File: config.mk
export PLATFORM = ihp-sg13g2
export DESIGN_NAME = prog_loader
export DESIGN_NICKNAME = d
export VERILOG_FILES = /design/src/rtl/arch_defs_pkg.sv /design/src/rtl/prog_loader.sv
export SDC_FILE = /design/constraint.sdc
export NUM_CORES = 1
export LEC_CHECK = 0
export ABC_AREA = 1
export BUFFER_PORTS_ARGS = -buffer_cell sg13g2_buf_2
export CAP_MARGIN = 20
export CORE_UTILIZATION = 43
export CTS_BUF_LIST = sg13g2_buf_2
export DETAILED_ROUTE_END_ITERATION = 10
export HOLD_SLACK_MARGIN = 0.12
export PLACE_DENSITY = 0.74
export SYNTH_ARGS = -nofsm -noshare
export SYNTH_HDL_FRONTEND = slang
export SYNTH_SLANG_ARGS = --single-unit
File: constraint.sdc
create_clock -name clk -period 1.8 [get_ports clk]
set_input_delay 0.54 -clock clk [delete_from_list [all_inputs] [get_ports clk]]
set_output_delay 0.54 -clock clk [all_outputs]
set_load 0.1 [all_outputs]
File: src/rtl/arch_defs_pkg.sv
`default_nettype none
// ============================================================================
// Module  : arch_defs_pkg
// Brief   : Shared loader state encoding and frame constants.
// Revision: 1.0 - initial release
// ============================================================================
package arch_defs_pkg;

    typedef enum logic [2:0] {
        ST_IDLE  = 3'd0,
        ST_HDR   = 3'd1,
        ST_DATA  = 3'd2,
        ST_CHK   = 3'd3,
        ST_DONE  = 3'd4,
        ST_ERROR = 3'd5
    } loader_state_t;

    localparam logic [7:0] LOADER_MAGIC = 8'hA5;

endpackage
`default_nettype wire

File: src/rtl/prog_loader.sv
`default_nettype none
// ============================================================================
// Module  : prog_loader
// Brief   : Byte-stream program loader: parses MAGIC/ADDR/LEN/DATA/CHK frames,
//           writes program memory and holds the CPU until a good frame lands.
// Revision: 1.0 - initial release
// ============================================================================
module prog_loader #(
    parameter int ADDR_WIDTH = 16,
    parameter int DATA_WIDTH = 8
) (
    input  logic                  clk,
    input  logic                  reset,
    input  logic [DATA_WIDTH-1:0] rx_data,
    input  logic                  rx_valid,
    output logic                  rx_ready,
    output logic                  mem_we,
    output logic [ADDR_WIDTH-1:0] mem_addr,
    output logic [DATA_WIDTH-1:0] mem_wdata,
    output logic                  cpu_hold,
    output logic                  busy,
    output logic                  done,
    output logic                  error
);
    import arch_defs_pkg::*;

    loader_state_t         state;
    logic [1:0]            hdr_idx;
    logic [7:0]            addr_hi;
    logic [7:0]            len_hi;
    logic [15:0]           remaining;
    logic [ADDR_WIDTH-1:0] wr_addr;
    logic [7:0]            sum;

    logic       accept;
    logic [7:0] byte_in;

    // The loader never back-pressures; it only refuses bytes while in reset.
    assign rx_ready = reset;
    assign accept   = rx_valid && rx_ready;
    assign byte_in  = rx_data[7:0];

    always_ff @(posedge clk) begin
        if (!reset) begin
            state     <= ST_IDLE;
            hdr_idx   <= 2'd0;
            addr_hi   <= 8'd0;
            len_hi    <= 8'd0;
            remaining <= 16'd0;
            wr_addr   <= '0;
            sum       <= 8'd0;
            mem_we    <= 1'b0;
            mem_addr  <= '0;
            mem_wdata <= '0;
            cpu_hold  <= 1'b1;
            busy      <= 1'b0;
            done      <= 1'b0;
            error     <= 1'b0;
        end else begin
            mem_we <= 1'b0;
            if (accept) begin
                case (state)
                    ST_IDLE, ST_DONE, ST_ERROR: begin
                        if (byte_in == LOADER_MAGIC) begin
                            state    <= ST_HDR;
                            hdr_idx  <= 2'd0;
                            sum      <= 8'd0;
                            busy     <= 1'b1;
                            done     <= 1'b0;
                            error    <= 1'b0;
                            cpu_hold <= 1'b1;
                        end
                    end
                    ST_HDR: begin
                        sum     <= sum + byte_in;
                        hdr_idx <= hdr_idx + 2'd1;
                        case (hdr_idx)
                            2'd0:    addr_hi <= byte_in;
                            2'd1:    wr_addr <= ADDR_WIDTH'({addr_hi, byte_in});
                            2'd2:    len_hi  <= byte_in;
                            default: begin
                                remaining <= {len_hi, byte_in};
                                state     <= ({len_hi, byte_in} == 16'd0) ? ST_CHK : ST_DATA;
                            end
                        endcase
                    end
                    ST_DATA: begin
                        sum       <= sum + byte_in;
                        mem_we    <= 1'b1;
                        mem_addr  <= wr_addr;
                        mem_wdata <= rx_data;
                        wr_addr   <= wr_addr + ADDR_WIDTH'(1);
                        remaining <= remaining - 16'd1;
                        if (remaining == 16'd1) begin
                            state <= ST_CHK;
                        end
                    end
                    ST_CHK: begin
                        busy <= 1'b0;
                        // Sum covers every byte after MAGIC, CHK included.
                        if (8'(sum + byte_in) == 8'd0) begin
                            state    <= ST_DONE;
                            done     <= 1'b1;
                            cpu_hold <= 1'b0;
                        end else begin
                            state <= ST_ERROR;
                            error <= 1'b1;
                        end
                    end
                    default: begin
                        state    <= ST_IDLE;
                        busy     <= 1'b0;
                        done     <= 1'b0;
                        error    <= 1'b0;
                        cpu_hold <= 1'b1;
                    end
                endcase
            end
        end
    end

endmodule
`default_nettype wire
# --- Yosys cells after proc, flatten, opt, wreduce, memory -nomap -nowiden ---
# Index checks and enable logic that the tools add are counted.
op_classes:
  n_mux: 24
  n_bitwise: 1
  n_eq_ne: 15
  add_sub_neg: 4
  n_reduce_logical: 23
op_table:
  columns: ["op", "n"]
  rows:
  - ["$pmux 16 s2", 2]
  - ["$mux 16", 2]
  - ["$reduce_and 3->1", 7]
  - ["$add 16x1->16 const B", 1]
  - ["$eq 16x1->1 const B", 1]
  - ["$logic_not 16->1", 1]
  - ["$pmux 8 s2", 1]
  - ["$sub 16x1->16 const B", 1]
  - ["$ne 2x2->1 const B", 6]
  - ["$pmux 3 s4", 1]
  - ["$reduce_and 4->1", 3]
  - ["$mux 3", 3]
  - ["$pmux 1 s3", 3]
  - ["$add 8x8->8", 1]
  - ["$eq 8x8->1 const B", 1]
  - ["$logic_not 8->1", 1]
  - ["$mux 1", 8]
  - ["$mux 8", 1]
  - ["$eq 3x2->1 const B", 2]
  - ["$eq 3x3->1 const B", 2]
  - ["$reduce_bool 2->1", 3]
  - ["$reduce_or 3->1", 2]
  - ["$pmux 2 s2", 1]
  - ["$reduce_and 2->1", 2]
  - ["11 further kinds", 11]
totals:
  in_bits: 11
  wordCells: 81
  output_inout_bits: 30
  regBits: 90

# --- Longest topological paths before layout ---
# Gate-level depths: netlist of the first run.
logic_depth:
  ltp_word: 4
  mapped_depth: 20
  depth_no_buf: 19

# --- Least setup slack after synthesis of the first run ---
# Ideal clock, no wire load.
synth_path:
  kind: "in2reg"
  from: "input port rx_data[1]"
  to: "register cpu_hold"
  required_time_ns: 1.678
  setup_slack_ns: 0.063
  path_buffers: 1
  arrival_time_ns: 1.615
  setup_ns: 0.122
  stages: 19
  cell_sequence: "buf_4 -> inv_4 -> nand2_1 -> a21oi_2 -> nand2_1 -> nand3_1 -> nand2_2 -> nand2_1 -> nand2_1 -> nand2_1 -> nand2_1 -> nand2_1 -> nand3_1 -> nand2_1 -> nand2_1 -> nand2_1 -> nand2_1 -> nand2_1 -> nand2_1"
synth_between:
  elab_chain_cells: 4
  elab_cells_between_ends: 6
  classes_between: "add/sub: 1; eq/ne: 3; reduce/logical: 2"
synth_rtl:
  columns: ["element", "line", "rtl"]
  rows:
  - ["start, declared", "prog_loader.sv:14", "input logic [DATA_WIDTH-1:0] rx_data,"]
  - ["$add 8x8->8", "prog_loader.sv:101", "if (8'(sum + byte_in) == 8'd0) begin"]
  - ["$logic_not 8->1", "prog_loader.sv:101", null]
  - ["$ne 2x2->1 (no source line)", null, null]
  - ["$reduce_and 4->1 (no source line) (*)", null, null]
  - ["end signal, assigned", "prog_loader.sv:71", "cpu_hold <= 1'b1;"]
  - ["end signal, assigned", "prog_loader.sv:104", "cpu_hold <= 1'b0;"]
  - ["end signal, assigned", "prog_loader.sv:115", "cpu_hold <= 1'b1;"]
  - ["end, declared", "prog_loader.sv:20", "output logic cpu_hold,"]
# Mark *: on every way between the ends. The rest lies on a longest branch, timed or not.
# A chain may end at the register's enable or synchronous reset.

# --- Final worst setup path of the first run ---
layout_path:
  from: "register wr_addr[1]"
  to: "register wr_addr[15]"
layout_between:
  elab_chain_cells: 2
layout_rtl:
  columns: ["element", "line", "rtl"]
  rows:
  - ["start, declared", "prog_loader.sv:32", "logic [ADDR_WIDTH-1:0] wr_addr;"]
  - ["start signal, assigned", "prog_loader.sv:79", "2'd1: wr_addr <= ADDR_WIDTH'({addr_hi, byte_in});"]
  - ["start signal, assigned", "prog_loader.sv:92", "wr_addr <= wr_addr + ADDR_WIDTH'(1);"]
  - ["$add 16x1->16", "prog_loader.sv:92", null]
  - ["$pmux 16 s2", "prog_loader.sv:62", "case (state)"]
# No other way between the ends.

==> results of run 1 <==
[metrics by stage]
| stage | worst slack (ns) | setup TNS, ns | total power, uW |
|---|---|---|---|
| final | 0.172 | 0 | 3420 |
| after global routing | 0.0106 | 0 | 3530 |
| after CTS | 0.149 | 0 | 3450 |
| after detailed placement | -0.0976 | -0.320 | 2860 |
| after global placement | 0.00326 | 0 | 2850 |
| after floorplan | 0.0627 | 0 | 2820 |
[kinds of logic (layout without fill, tap and decap cells)]
| family | Yosys count | in the layout | synth area share |
|---|---|---|---|
| AND/OR/NAND/NOR | 206 | 206 | 0.200 |
| AO/OA/AOI/OAI | 168 | 168 | 0.179 |
| buffers and inverters | 119 | 209 | 0.0898 |
| flip-flops | 90 | 90 | 0.500 |
| XOR/XNOR | 18 | 18 | 0.0297 |
| other | 1 | 90 | 0.000824 |
[layout make-up]
type	instances	area, sq um	share of cell area
tie	90	653	0.0643
sequential	90	4410	0.435
clock inverter	6	32.7	0.00322
clock buffer	17	154	0.0152
inverter	81	450	0.0443
multi-input combinational	392	3600	0.355
timing repair buffer	105	847	0.0835
[path summary, 6_finish.rpt]
path,startpoint,endpoint,depth (start not counted)
max reg2reg,wr_addr[1],wr_addr[15],15
min reg2reg,addr_hi[3],addr_hi[3],2
min,addr_hi[3],addr_hi[3],2
max,wr_addr[1],wr_addr[15],15
[registers in the layout (all words and copies together) (netlist names), 3 cells and up]
| signal | cells |
|---|---|
| mem_wdata | 8 |
| state | 3 |
| remaining | 16 |
| len_hi | 8 |
| wr_addr | 16 |
| addr_hi | 8 |
| sum | 8 |
| mem_addr | 16 |
[report_power, final]
group	switching (uW)	internal (uW)	total [uW]
clock network	424	195	619
logic	95.8	32.1	128
registers	0.973	2670	2680
total	521	2900	3420
[timing repair]
item | 4_1_cts | 5_1_grt
resized for setup | 0 | 2
endpoints found under the setup margin | 0 | 1
setup buffers | 0 | 1
[per-layer routing]
| layer | up-vias | GRT usage | wire [microns] |
|---|---|---|---|
| Metal5 | - | 0 | 0 |
| Metal4 | 0 | 0.000571 | 730 |
| Metal3 | 116 | 0.112 | 7070 |
| Metal2 | 1900 | 0.173 | 7960 |
| Metal1 | 2320 | - | - |
[worst reg2reg max path, delay by kind of cell (launching register included)]
kind | cells | stage delay (ns)
and+or+nand+nor | 14 | 1.25
DFF | 1 | 0.22
AOI/OAI and AO/OA | 1 | 0.05
[placed cells by master, fill, tap and decap left out, drive strengths merged, types with 6 or more instances in the layout]
master and count:
nor3 16, nand3 38, tiehi 90, a221oi 7, inv 87, nand4 6, a21oi 86, nor4 6
xnor2 10, xor2 8, nand2 80, o21ai 72, buf 122, dfrbpq 90, nor2 49
==> results by stage, run 1 <==
STA:
- Setup repair after global routing left no endpoint under its margin.
- The final max-slew violation count was 0.
- The actual slew at the worst max-slew pin is 0.218 ns.
- The count of endpoints failing hold in the final timing report came to 0.
- The max-fanout violation count is 1.
- The shortest period the worst path allows is 1.63 ns.
- Of the available clock period, the critical path in the final layout requires 0.905.
- The relative max-transition margin is 0.913.
- The final clock skew is approximately 0.011 ns.
- Based on the critical path, the design can be clocked at up to approximately 610 MHz.
- The final worst hold slack is around 0.3 ns.
- Setup violations remaining at the end of the flow were counted as 0.

Clock tree:
- The CTS tree is built.
- The clock insertion delay at the later pin of the skew report is 0.33 ns.
- CTS placed an instance of buf_2 at the clock tree root.
- Counting along the longest clock path gives a buffer depth of 2.
- The H-tree level count is 4.
- The number of clock sinks is 90.
- The clock-pin slew reported for the worst setup and hold paths after clock tree synthesis is around 0.070 ns.
- The count of hold-fix buffers inserted at cts is 0.
- The total CTS buffers is 17.

Detailed routing:
- Before antenna repair, the detailed router went through 4 iterations.
- Dividing the detail-routed wire length by the instance count gives about 20 microns.
- In the routed layout, each cell is associated on average with a via count of approximately 5.6.
- The routed layout has between 4000 and 5000 vias.
- After the first detailed-routing iteration, the DRC count stood at between 200 and 300.
- Once detail routing completed, the nets flagged for antenna violations numbered 0.
- The total wire length after detailed routing is 15800 microns.
- After detailed routing, the number of remaining DRC violations is 0.

Setup path:
- The critical path start-end classification is flop to flop.
- STA classifies the critical path startpoint as a flop.
- For the worst setup path, the data arrival time is between 1.5 and 2 ns.
- The worst path required time is around 2.0 ns.
- The slowest stage of the critical path belongs to the cell dfrbpq_2.
- On the worst path, the slowest cell contributes a delay of between 0.2 and 0.25 ns.
- The largest fanout on the critical path is 4.
- Traced cell by cell, the critical path runs through nand2_2 -> nor2_2 -> nand2_2 -> nor2_2 -> nand2_2 -> nor2_2 -> nand2_2 -> nor4_2 -> nand2_2 -> nor3_2 -> nand2_1 -> nand2_1 -> nand3_1 -> nand2_1 -> a21oi_2.
- The most numerous cell type found on the critical path is nand2_2.
- STA classifies the critical path endpoint as a flop.
- In this run the register-to-register setup slack is ~0.17 ns.
- The cell family contributing the most delay on the critical path is simple AND/OR/NAND/NOR gates.
- Together, buffers and inverters on the worst path number 0.

Global routing:
- The aggregate global routing overflow is 0.
- The wire length of the first global-routing pass is roughly 26000 microns.
- The via count of the first global-routing pass is 4413.
- The initial antenna violation count was 0.
- For this run, the total global-route usage over all layers was measured as 0.0699.
- The largest net degree at the start of global routing is 17.

Run status:
- The checks that failed: max-fanout violations.
- The flow ran to the end, but the final reports show violations.

Place:
- The placed cell count is about 760.
- The weighted congestion at the end of routability-driven global placement is about 0.49.
- In this run the tool buffered the top-level ports with 40 buffer cells.
- The area after detailed placement is between 9000 and 10000 sq um.
- The total half-perimeter wirelength after legalization and detailed placement is around 12000 microns.

Power:
- Dividing total power by cell area gives a power density of 337 nW/um^2.
- The worst-case IR drop observed on VDD is 0.00464 V.
- In this run the static leakage power is 0.639 uW.

Synth:
- The share of synthesized area in the top cell type comes to 0.500.
- The synthesized netlist contains 34 unique library cells.
- For this run, the number of Yosys warnings is 1.
- The post-synthesis instance total is between 600 and 700.
- The most used flip-flop cell after synthesis is dfrbpq_1.
- The total standard cell area after synthesis is 8810 sq um.
- The proportion of synthesized chip area in sequential cells is 0.500.
- The library cell occupying the most area in the post-synthesis netlist is dfrbpq_1.
- The leading cell type by number of instances after synthesis is dfrbpq_1.
- In this run, synthesis produced a sequential element count of 90.
- By count the netlist is led by 90 x dfrbpq_1, 84 x a21oi_1, 78 x inv_1.
- In the post-synthesis netlist, the biggest area contributors are dfrbpq_1 50%, a21oi_1 8.6%, o21ai_1 7.4%.
- The mean area per synthesized cell is between 10 and 15 sq um.

Finish:
- The area growth from synthesis to layout is 15.2%.
- In the final design database the tool counted 788 nets.
- Of the cells placed in the final design, the portion with a size suffix greater than 1 is 0.113.
- The design area is a little over 10000 sq um.
- The final-layout fill cell count is between 1000 and 1500.
- The final standard cell count with taps included and fillers excluded is a little under 800.
- Measured on the finished design, the core utilization comes to 0.509.
- The number of antenna diodes in the final layout is 0.

Floorplan:
- Pin placement for this block handled between 40 and 50 I/O pins.
- The area of the die is approximately 32000 sq um.
- The height of the die is 178 microns.
- The floorplan has 37 rows.
- The floorplan step defined a core boundary enclosing 19900 sq um.
- The die is 178 microns wide.
- For this configuration, the core starts out at a cell density of 0.442.
- Across the placement rows, the number of tap cells is 0.

Job:
- The max capacitance violation total is 0.

Min path:
- The path class of the lowest-slack min-delay path is flop to flop.
Power figures use the tool's default switching activity.
==> run 2: changes to the inputs <==
CAP_MARGIN = not set   (was 20)
CTS_CLUSTER_SIZE = 7   (was not set)
RECOVER_POWER = 25   (was not set)
==> run 2 against run 1 <==
The run still ends with max-fanout violations unresolved. Clock power about the same. Setup slack gained 0.0014 ns. Cell count unchanged. First-iteration DRC count down 3.0%. Largest cell class unchanged. Combinational power about the same. Register-to-register slack barely moved. Total power is essentially flat. Maximum frequency barely moved. Die area did not move. Sequential share of layout area up 0.086 points. Utilization is 0.10 points lower. Critical path type unchanged. Critical endpoint unchanged. Wire length increased by 0.11%.
==> results by stage, run 2 (synthesized netlist as in run 1, its figures left out) <==
Finish:
- The area growth from synthesis to layout came to 15.0% (was 15.2%).
- The number of antenna diodes is 0 (unchanged).
- The number of nets in the layout is 788 (unchanged).
- Leading cell types in the layout, fill and taps excluded: 90 x tiehi, 88 x dfrbpq_1, 84 x inv_1, 84 x a21oi_1, 74 x nand2_1 (unchanged).
- The utilization after layout was 0.508 (was 0.509).
- The final standard cell count with taps included and fillers excluded came to 781 (unchanged).
- The leading cell type in the layout, fill and taps excluded is tiehi (unchanged).
- Registers with the most flip-flops: mem_addr: 16 flops, remaining: 16 flops, wr_addr: 16 flops (unchanged).
- The share of layout cells above drive strength 1 is 0.104 (was 0.113).

Setup path:
- The endpoint kind of the worst setup timing path is a flop (unchanged).
- The nature of the critical path startpoint was a flop (unchanged).
- The critical path data arrival time is 1.85 ns (about the same).
- The largest fanout on the critical path is 4 (unchanged).
- The worst path required time is 2.02 ns (about the same).
- The critical path start-end classification is flop to flop (unchanged).

Power:
- The total power divided by cell area is 338 nW/um^2 (was 337 nW/um^2).
- The switching part of the total power was 0.153 (was 0.152).
- The internal power summed over all cells is 2900 uW (about the same).
- The share of total power in the clock network is 0.181 (about the same).
- The reported leakage power is 0.639 uW (about the same).
- The sequential cell fraction of total power is 0.781 (was 0.782).
- The fraction of power consumed by combinational cells was 0.037 (about the same).
- The worst supply voltage drop on vdd is 0.00462 V (was 0.00464 V).
- The net switching power is 522 uW (was 521 uW).

Place:
- The weighted congestion at the end of routability-driven global placement is 0.486 (unchanged).
- The number of buffers added on ports is 40 (unchanged).
- The placed cell count is 757 (unchanged).
- The total half-perimeter wirelength after legalization and detailed placement came to 12400 microns (unchanged).
- The worst-case setup slack after placement was -0.0976 ns (unchanged).

Detailed routing:
- The total wire length after detailed routing was 15800 microns (about the same).
- The average wire per cell in the routed design was 20.2 microns (about the same).
- The first-pass iteration count of the detailed router is 5 (was 4).
- The count of unresolved DRC violations after routing is 0 (unchanged).
- The violation count after the first detailed-route iteration is 289 (was 298).
- The via density per instance is 5.54 (was 5.55).
- The via count is 4330 (was 4336).
- The number of nets with antenna violations after detailed routing is 0 (unchanged).

Min path:
- The path class of the lowest-slack min-delay path is flop to flop (unchanged).

STA:
- Unrepaired setup endpoints after global routing: no (unchanged).
- The share of the clock period used by the worst path after layout came to 0.904 (was 0.905).
- The maximum clock frequency is 615 MHz (was 614 MHz).
- The max-fanout violation count is 1 (unchanged).
- The final clock skew is 0.0103 ns (was 0.0107 ns).
- The final setup violation count came to 0 (unchanged).
- The setup TNS after final layout is 0 ns (unchanged).
- The relative max-transition margin is 0.832 (was 0.913).
- The slack of the critical path came to 0.173 ns (was 0.172 ns).
- The count of endpoints failing hold in the final timing report is 0 (unchanged).
- The shortest period the worst path allows is 1.63 ns (about the same).
- The final max-slew violation count is 0 (unchanged).
- The actual slew at the worst max-slew pin is 0.422 ns (was 0.218 ns).
- The final worst hold slack is 0.299 ns (was 0.300 ns).

Run status:
- Failing checks: max-fanout violations (unchanged).
- Status: complete, but fails checks (unchanged).

Clock tree:
- The clock root buffer master is buf_2 (unchanged).
- The H-tree level count came to 4 (unchanged).
- The total CTS buffers was 17 (unchanged).
- The CTS tree is built (unchanged).
- The clock tree buffer depth was 2 (unchanged).
- The number of clock sinks is 90 (unchanged).
- The clock insertion delay at the later pin of the skew report is 0.33 ns (about the same).
- The clock-pin slew reported for the worst setup and hold paths after clock tree synthesis came to 0.07 ns (about the same).

Floorplan:
- The starting density of the core is 0.442 (unchanged).
- The tap cell count is 0 (unchanged).
- The area of the die was 31700 sq um (unchanged).
- The floorplan core area is 19900 sq um (unchanged).
- The height of the die is 178 microns (unchanged).
- The total I/O pin count is 41 (unchanged).
- The row count was 37 (unchanged).
- The horizontal extent of the die came to 178 microns (unchanged).

Job:
- The max capacitance violation total is 0 (unchanged).

Global routing:
- The aggregate global routing overflow was 0 (unchanged).
- The wire length of the first global-routing pass came to 25800 microns (unchanged).
- The largest net degree at the start of global routing is 17 (unchanged).
- The initial antenna violation count was 0 (unchanged).
- The via count of the first global-routing pass is 4413 (unchanged).
- The total routing resource utilization after global routing came to 0.0699 (unchanged).
[run 2: changes by cell type in the layout (fill, tap and decap cells not counted)]
cell / change
buf_1: +5
buf_2: -5
nor2_1: +1
nor2_2: -1
nor3_1: +1
nor3_2: -1
[run 2: metal layers]
metal | part of all wire | vias to the layer above | wire (microns) | track usage
Metal1 | - | 2318 | - | -
Metal4 | 0.042 | 5 | 659 | 0.000571
Metal5 | 0.0013 | - | 21 | 0
Metal3 | 0.45 | 114 | 7060 | 0.112
Metal2 | 0.51 | 1893 | 8040 | 0.173
[run 2: final timing paths]
check,startpoint,end,slack [ns],depth (start not counted)
hold reg to reg,addr_hi[3],addr_hi[3],0.30,2
hold / removal,addr_hi[3],addr_hi[3],0.30,2
setup / recovery,wr_addr[1],wr_addr[15],0.17,15
setup reg to reg,wr_addr[1],wr_addr[15],0.17,15
[run 2: power groups by stage]
stage | sequential, uW | clock (uW) | combinational [uW]
2_1_floorplan | 2730 | 0 | 84.3
3_3_place_gp | 2730 | 0 | 122
3_5_place_dp | 2730 | 0 | 124
4_1_cts | 2670 | 650 | 125
5_1_grt | 2660 | 725 | 145
6_report | 2670 | 621 | 127
[run 2: critical path: stages, from the launching register on]
cell	delay [ns]
dfrbpq_2	0.22
nand2_2	0.06
nor2_2	0.09
nand2_2	0.08
nor2_2	0.08
nand2_2	0.08
nor2_2	0.08
nand2_2	0.09
nor4_2	0.13
nand2_2	0.11
nor3_2	0.17
nand2_1	0.09
nand2_1	0.04
nand3_1	0.08
nand2_1	0.06
a21oi_2	0.05
[run 2: final cells by class]
type	instances	area (sq um)
timing repair buffer	105	838
clock inverter	6	32.7
inverter	81	450
clock buffer	17	154
sequential	90	4410
tie	90	653
multi-input combinational	392	3590
fill	1207	9810
[run 2: repair_timing]
| action | CTS | global route |
|---|---|---|
| resized for setup | 0 | 2 |
| hold buffers | 0 | 0 |
| setup buffers | 0 | 1 |
| endpoints found under the setup margin | 0 | 1 |
[run 2: per-stage QoR]
step	cell area (sq um)	power, uW
after CTS	10100	3450
after global routing	10100	3530
final	10100	3420
after detailed placement	9960	2860
after global placement	9960	2850
after floorplan	9460	2820
==> run 3: changes to the inputs <==
PLACE_DENSITY = 0.72   (was 0.74)
clock period = 1.75 ns   (was 1.8 ns; I/O delays follow)
==> run 3 against run 2 <==
Sequential power rose by 3%. Combinational power increased by 6%. Critical path type unchanged. The run still ends with max-fanout violations unresolved. Non-clock buffer count is 29 higher. Count of clock-buffer cells in the layout unchanged. Flip-flop and latch count is the same. Maximum frequency down 2.5%. Highest routed layer is now Metal4. Largest power group unchanged.
==> results by stage, run 3 (synthesized netlist as in run 1, its figures left out) <==
Clock tree:
- The total CTS buffers is 17 (unchanged).
- The CTS tree is built (unchanged).
- The clock-pin slew reported for the worst setup and hold paths after clock tree synthesis came to 0.07 ns (about the same).
- The H-tree level count is 4 (unchanged).
- The number of clock sinks is 90 (unchanged).
- The clock root buffer master is buf_2 (unchanged).
- The clock tree buffer depth is 2 (unchanged).
- The clock insertion delay at the later pin of the skew report is 0.36 ns (was 0.33 ns).

Floorplan:
- The floorplan core area is 19900 sq um (unchanged).
- The tap cell count is 0 (unchanged).
- The area of the die was 31700 sq um (unchanged).
- The total I/O pin count is 41 (unchanged).
- The row count is 37 (unchanged).
- The starting density of the core is 0.442 (unchanged).
- The height of the die is 178 microns (unchanged).
- The horizontal extent of the die came to 178 microns (unchanged).

Setup path:
- The worst path required time is 1.97 ns (was 2.02 ns).
- The endpoint kind of the worst setup timing path is a flop (unchanged).
- The critical-path cell with the highest stage delay is dfrbpq_2 (unchanged).
- The critical path start-end classification is flop to flop (unchanged).
- The reg-to-reg startpoint is remaining[1] (was wr_addr[1]).
- The terminus of the critical flop-to-flop path is remaining[13] (was wr_addr[15]).
- The register-to-register setup slack is 0.08 ns (was 0.17 ns).
- The nature of the critical path startpoint is a flop (unchanged).
- The largest fanout on the critical path is 4 (unchanged).
- The cell depth of the worst setup path is 12 (was 15).
- The worst reg-to-reg path cell count is 12 (was 15).
- The dominant delay contributor by cell family on the critical path is simple AND/OR/NAND/NOR gates (unchanged).
- Critical-path cell list: nor2_2 -> nand3_1 -> nor2_2 -> nand2b_2 -> nor2_2 -> nand3_1 -> nor3_2 -> inv_2 -> nor4_2 -> a22oi_1 -> o21ai_1 -> a21oi_1 (was nand2_2 -> nor2_2 -> nand2_2 -> nor2_2 -> nand2_2 -> nor2_2 -> nand2_2 -> nor4_2 -> nand2_2 -> nor3_2 -> nand2_1 -> nand2_1 -> nand3_1 -> nand2_1 -> a21oi_2).
- The delay of the slowest cell on the worst path is 0.22 ns (about the same).
- The endpoint of the most critical setup path is remaining[13] (was wr_addr[15]).
- The start point of the critical path is remaining[1] (was wr_addr[1]).
- The cell with the most instances on the worst path is nor2_2 (was nand2_2).
- The count of buffer and inverter cells on the critical path is 1 (was 0).
- The critical path data arrival time is 1.89 ns (was 1.85 ns).

STA:
- The max-fanout violation count is 1 (unchanged).
- The actual slew at the worst max-slew pin is 0.424 ns (was 0.422 ns).
- The relative max-transition margin is 0.831 (was 0.832).
- Unrepaired setup endpoints after global routing: yes (was no).
- The shortest period the worst path allows is 1.67 ns (was 1.63 ns).
- The maximum clock frequency came to 599 MHz (was 615 MHz).
- The final setup violation count is 0 (unchanged).
- The count of endpoints failing hold in the final timing report is 0 (unchanged).
- The final clock skew is 0.0217 ns (was 0.0103 ns).
- The final max-slew violation count is 0 (unchanged).
- The share of the clock period used by the worst path after layout came to 0.954 (was 0.904).

Detailed routing:
- The via density per instance was 5.46 (was 5.54).
- The number of nets with antenna violations after detailed routing came to 0 (unchanged).
- The first-pass iteration count of the detailed router is 6 (was 5).
- The average wire per cell in the routed design came to 20.2 microns (about the same).
- The count of unresolved DRC violations after routing is 0 (unchanged).
- The Metal4 routed wirelength is 518 microns (was 659 microns).
- The wire length on Metal2 is 8690 microns (was 8040 microns).
- The wire length on Metal3 is 7170 microns (was 7060 microns).
- The via count came to 4423 (was 4330).
- The highest routing layer actually used is Metal4 (was Metal5).
- The violation count after the first detailed-route iteration is 249 (was 289).
- The total wire length after detailed routing is 16400 microns (was 15800 microns).

Place:
- The area after detailed placement came to 10000 sq um (was 9960 sq um).
- The placed cell count is 766 (was 757).
- The total half-perimeter wirelength after legalization and detailed placement is 12800 microns (was 12400 microns).
- The number of buffers added on ports is 40 (unchanged).
- The weighted congestion at the end of routability-driven global placement is 0.485 (was 0.486).

Finish:
- Registers with the most flip-flops: mem_addr: 16 flops, remaining: 16 flops, wr_addr: 16 flops (unchanged).
- The number of antenna diodes is 0 (unchanged).
- The multi-input gate area in the final layout was 3610 sq um (was 3590 sq um).
- The number of nets in the layout came to 817 (was 788).
- The share of layout cells above drive strength 1 is 0.102 (was 0.104).
- The final-layout fill cell count was 1222 (was 1207).
- The final standard cell count with taps included and fillers excluded is 810 (was 781).
- Leading cell types in the layout, fill and taps excluded: 99 x buf_1, 90 x tiehi, 86 x dfrbpq_1 (was 90 x tiehi, 88 x dfrbpq_1, 84 x inv_1, 84 x a21oi_1, 74 x nand2_1).
- The area growth from synthesis to layout is 17.5% (was 15.0%).
- The sequential standard cell area is 4420 sq um (was 4410 sq um).
- The leading cell type in the layout, fill and taps excluded was buf_1 (was tiehi).
- The design area is 10400 sq um (was 10100 sq um).

Global routing:
- The initial antenna violation count is 0 (unchanged).
- The aggregate global routing overflow is 0 (unchanged).
- The wire length of the first global-routing pass is 27000 microns (was 25800 microns).
- The largest net degree at the start of global routing is 17 (unchanged).
- The total routing resource utilization after global routing is 0.0729 (was 0.0699).
- The via count of the first global-routing pass is 4437 (was 4413).

Power:
- The total power divided by cell area is 341 nW/um^2 (was 338 nW/um^2).
- The worst supply voltage drop on vdd was 0.00358 V (was 0.00462 V).
- The sum of internal, switching and leakage power is 3530 uW (was 3420 uW).
- The reported leakage power came to 0.621 uW (was 0.639 uW).

Run status:
- Status: complete, but fails checks (unchanged).
- Failing checks: max-fanout violations (unchanged).

Job:
- The max capacitance violation total was 0 (unchanged).

Min path:
- The path class of the lowest-slack min-delay path is flop to flop (unchanged).
## run 3: cell count changes in the layout (fill, tap and decap cells not counted), moves of 2 or more
| cell | change |
|---|---|
| dfrbpq_1 | -2 |
| buf_2 | -3 |
| buf_1 | +33 |
| dfrbpq_2 | +2 |
## run 3: worst min path at each step
stage | startpoint | to | slack, ns | depth (start not counted)
floorplan | addr_hi[1] | addr_hi[1] | 0.27 | 2
global placement | cpu_hold | cpu_hold | 0.28 | 2
detailed placement | wr_addr[8] | wr_addr[8] | 0.28 | 2
CTS | wr_addr[8] | wr_addr[8] | 0.30 | 2
global route | reset | state[2] | 0.32 | 3
finish | mem_addr[10] | mem_addr[10] | 0.30 | 2
## run 3: layout make-up
cell class,instances,area share
multi-input combinational,392,0.348
timing repair buffer,134,0.100
sequential,90,0.427
inverter,81,0.0436
clock buffer,17,0.0149
clock inverter,6,0.00316
tie,90,0.0631
## run 3: power by group
part,switching (uW),internal [uW],total (uW)
clock network,448,200,649
registers,0.978,2750,2750
logic,99.6,35.3,135
total,549,2990,3530
## run 3: timing repair
item | 4_1_cts | 5_1_grt
setup buffers | 0 | 21
setup endpoints to repair | 0 | 4
hold buffers | 0 | 0
resized for setup | 0 | 7
## run 3: through the flow
step / setup WS, ns / utilization / hold slack [ns] / TNS, ns
after floorplan: 0.0277 / - / 0.269 / 0
after global placement: -0.0311 / 0.503 / 0.281 / -0.0533
after detailed placement: -0.156 / 0.503 / 0.282 / -0.555
after CTS: 0.0851 / 0.512 / 0.303 / 0
after global routing: -0.0507 / 0.519 / 0.317 / -0.0843
final: 0.0812 / 0.519 / 0.300 / 0
## run 3: worst min-delay path, cell delays in order (launching register included)
cell,delay (ns)
dfrbpq_1,0.19
nand3_1,0.04
o21ai_1,0.04
## run 3: metal layers
| metal | up-vias | track usage |
|---|---|---|
| Metal1 | 2378 | - |
| Metal5 | - | 0 |
| Metal3 | 105 | 0.115 |
| Metal2 | 1940 | 0.183 |
| Metal4 | 0 | 0.000428 |
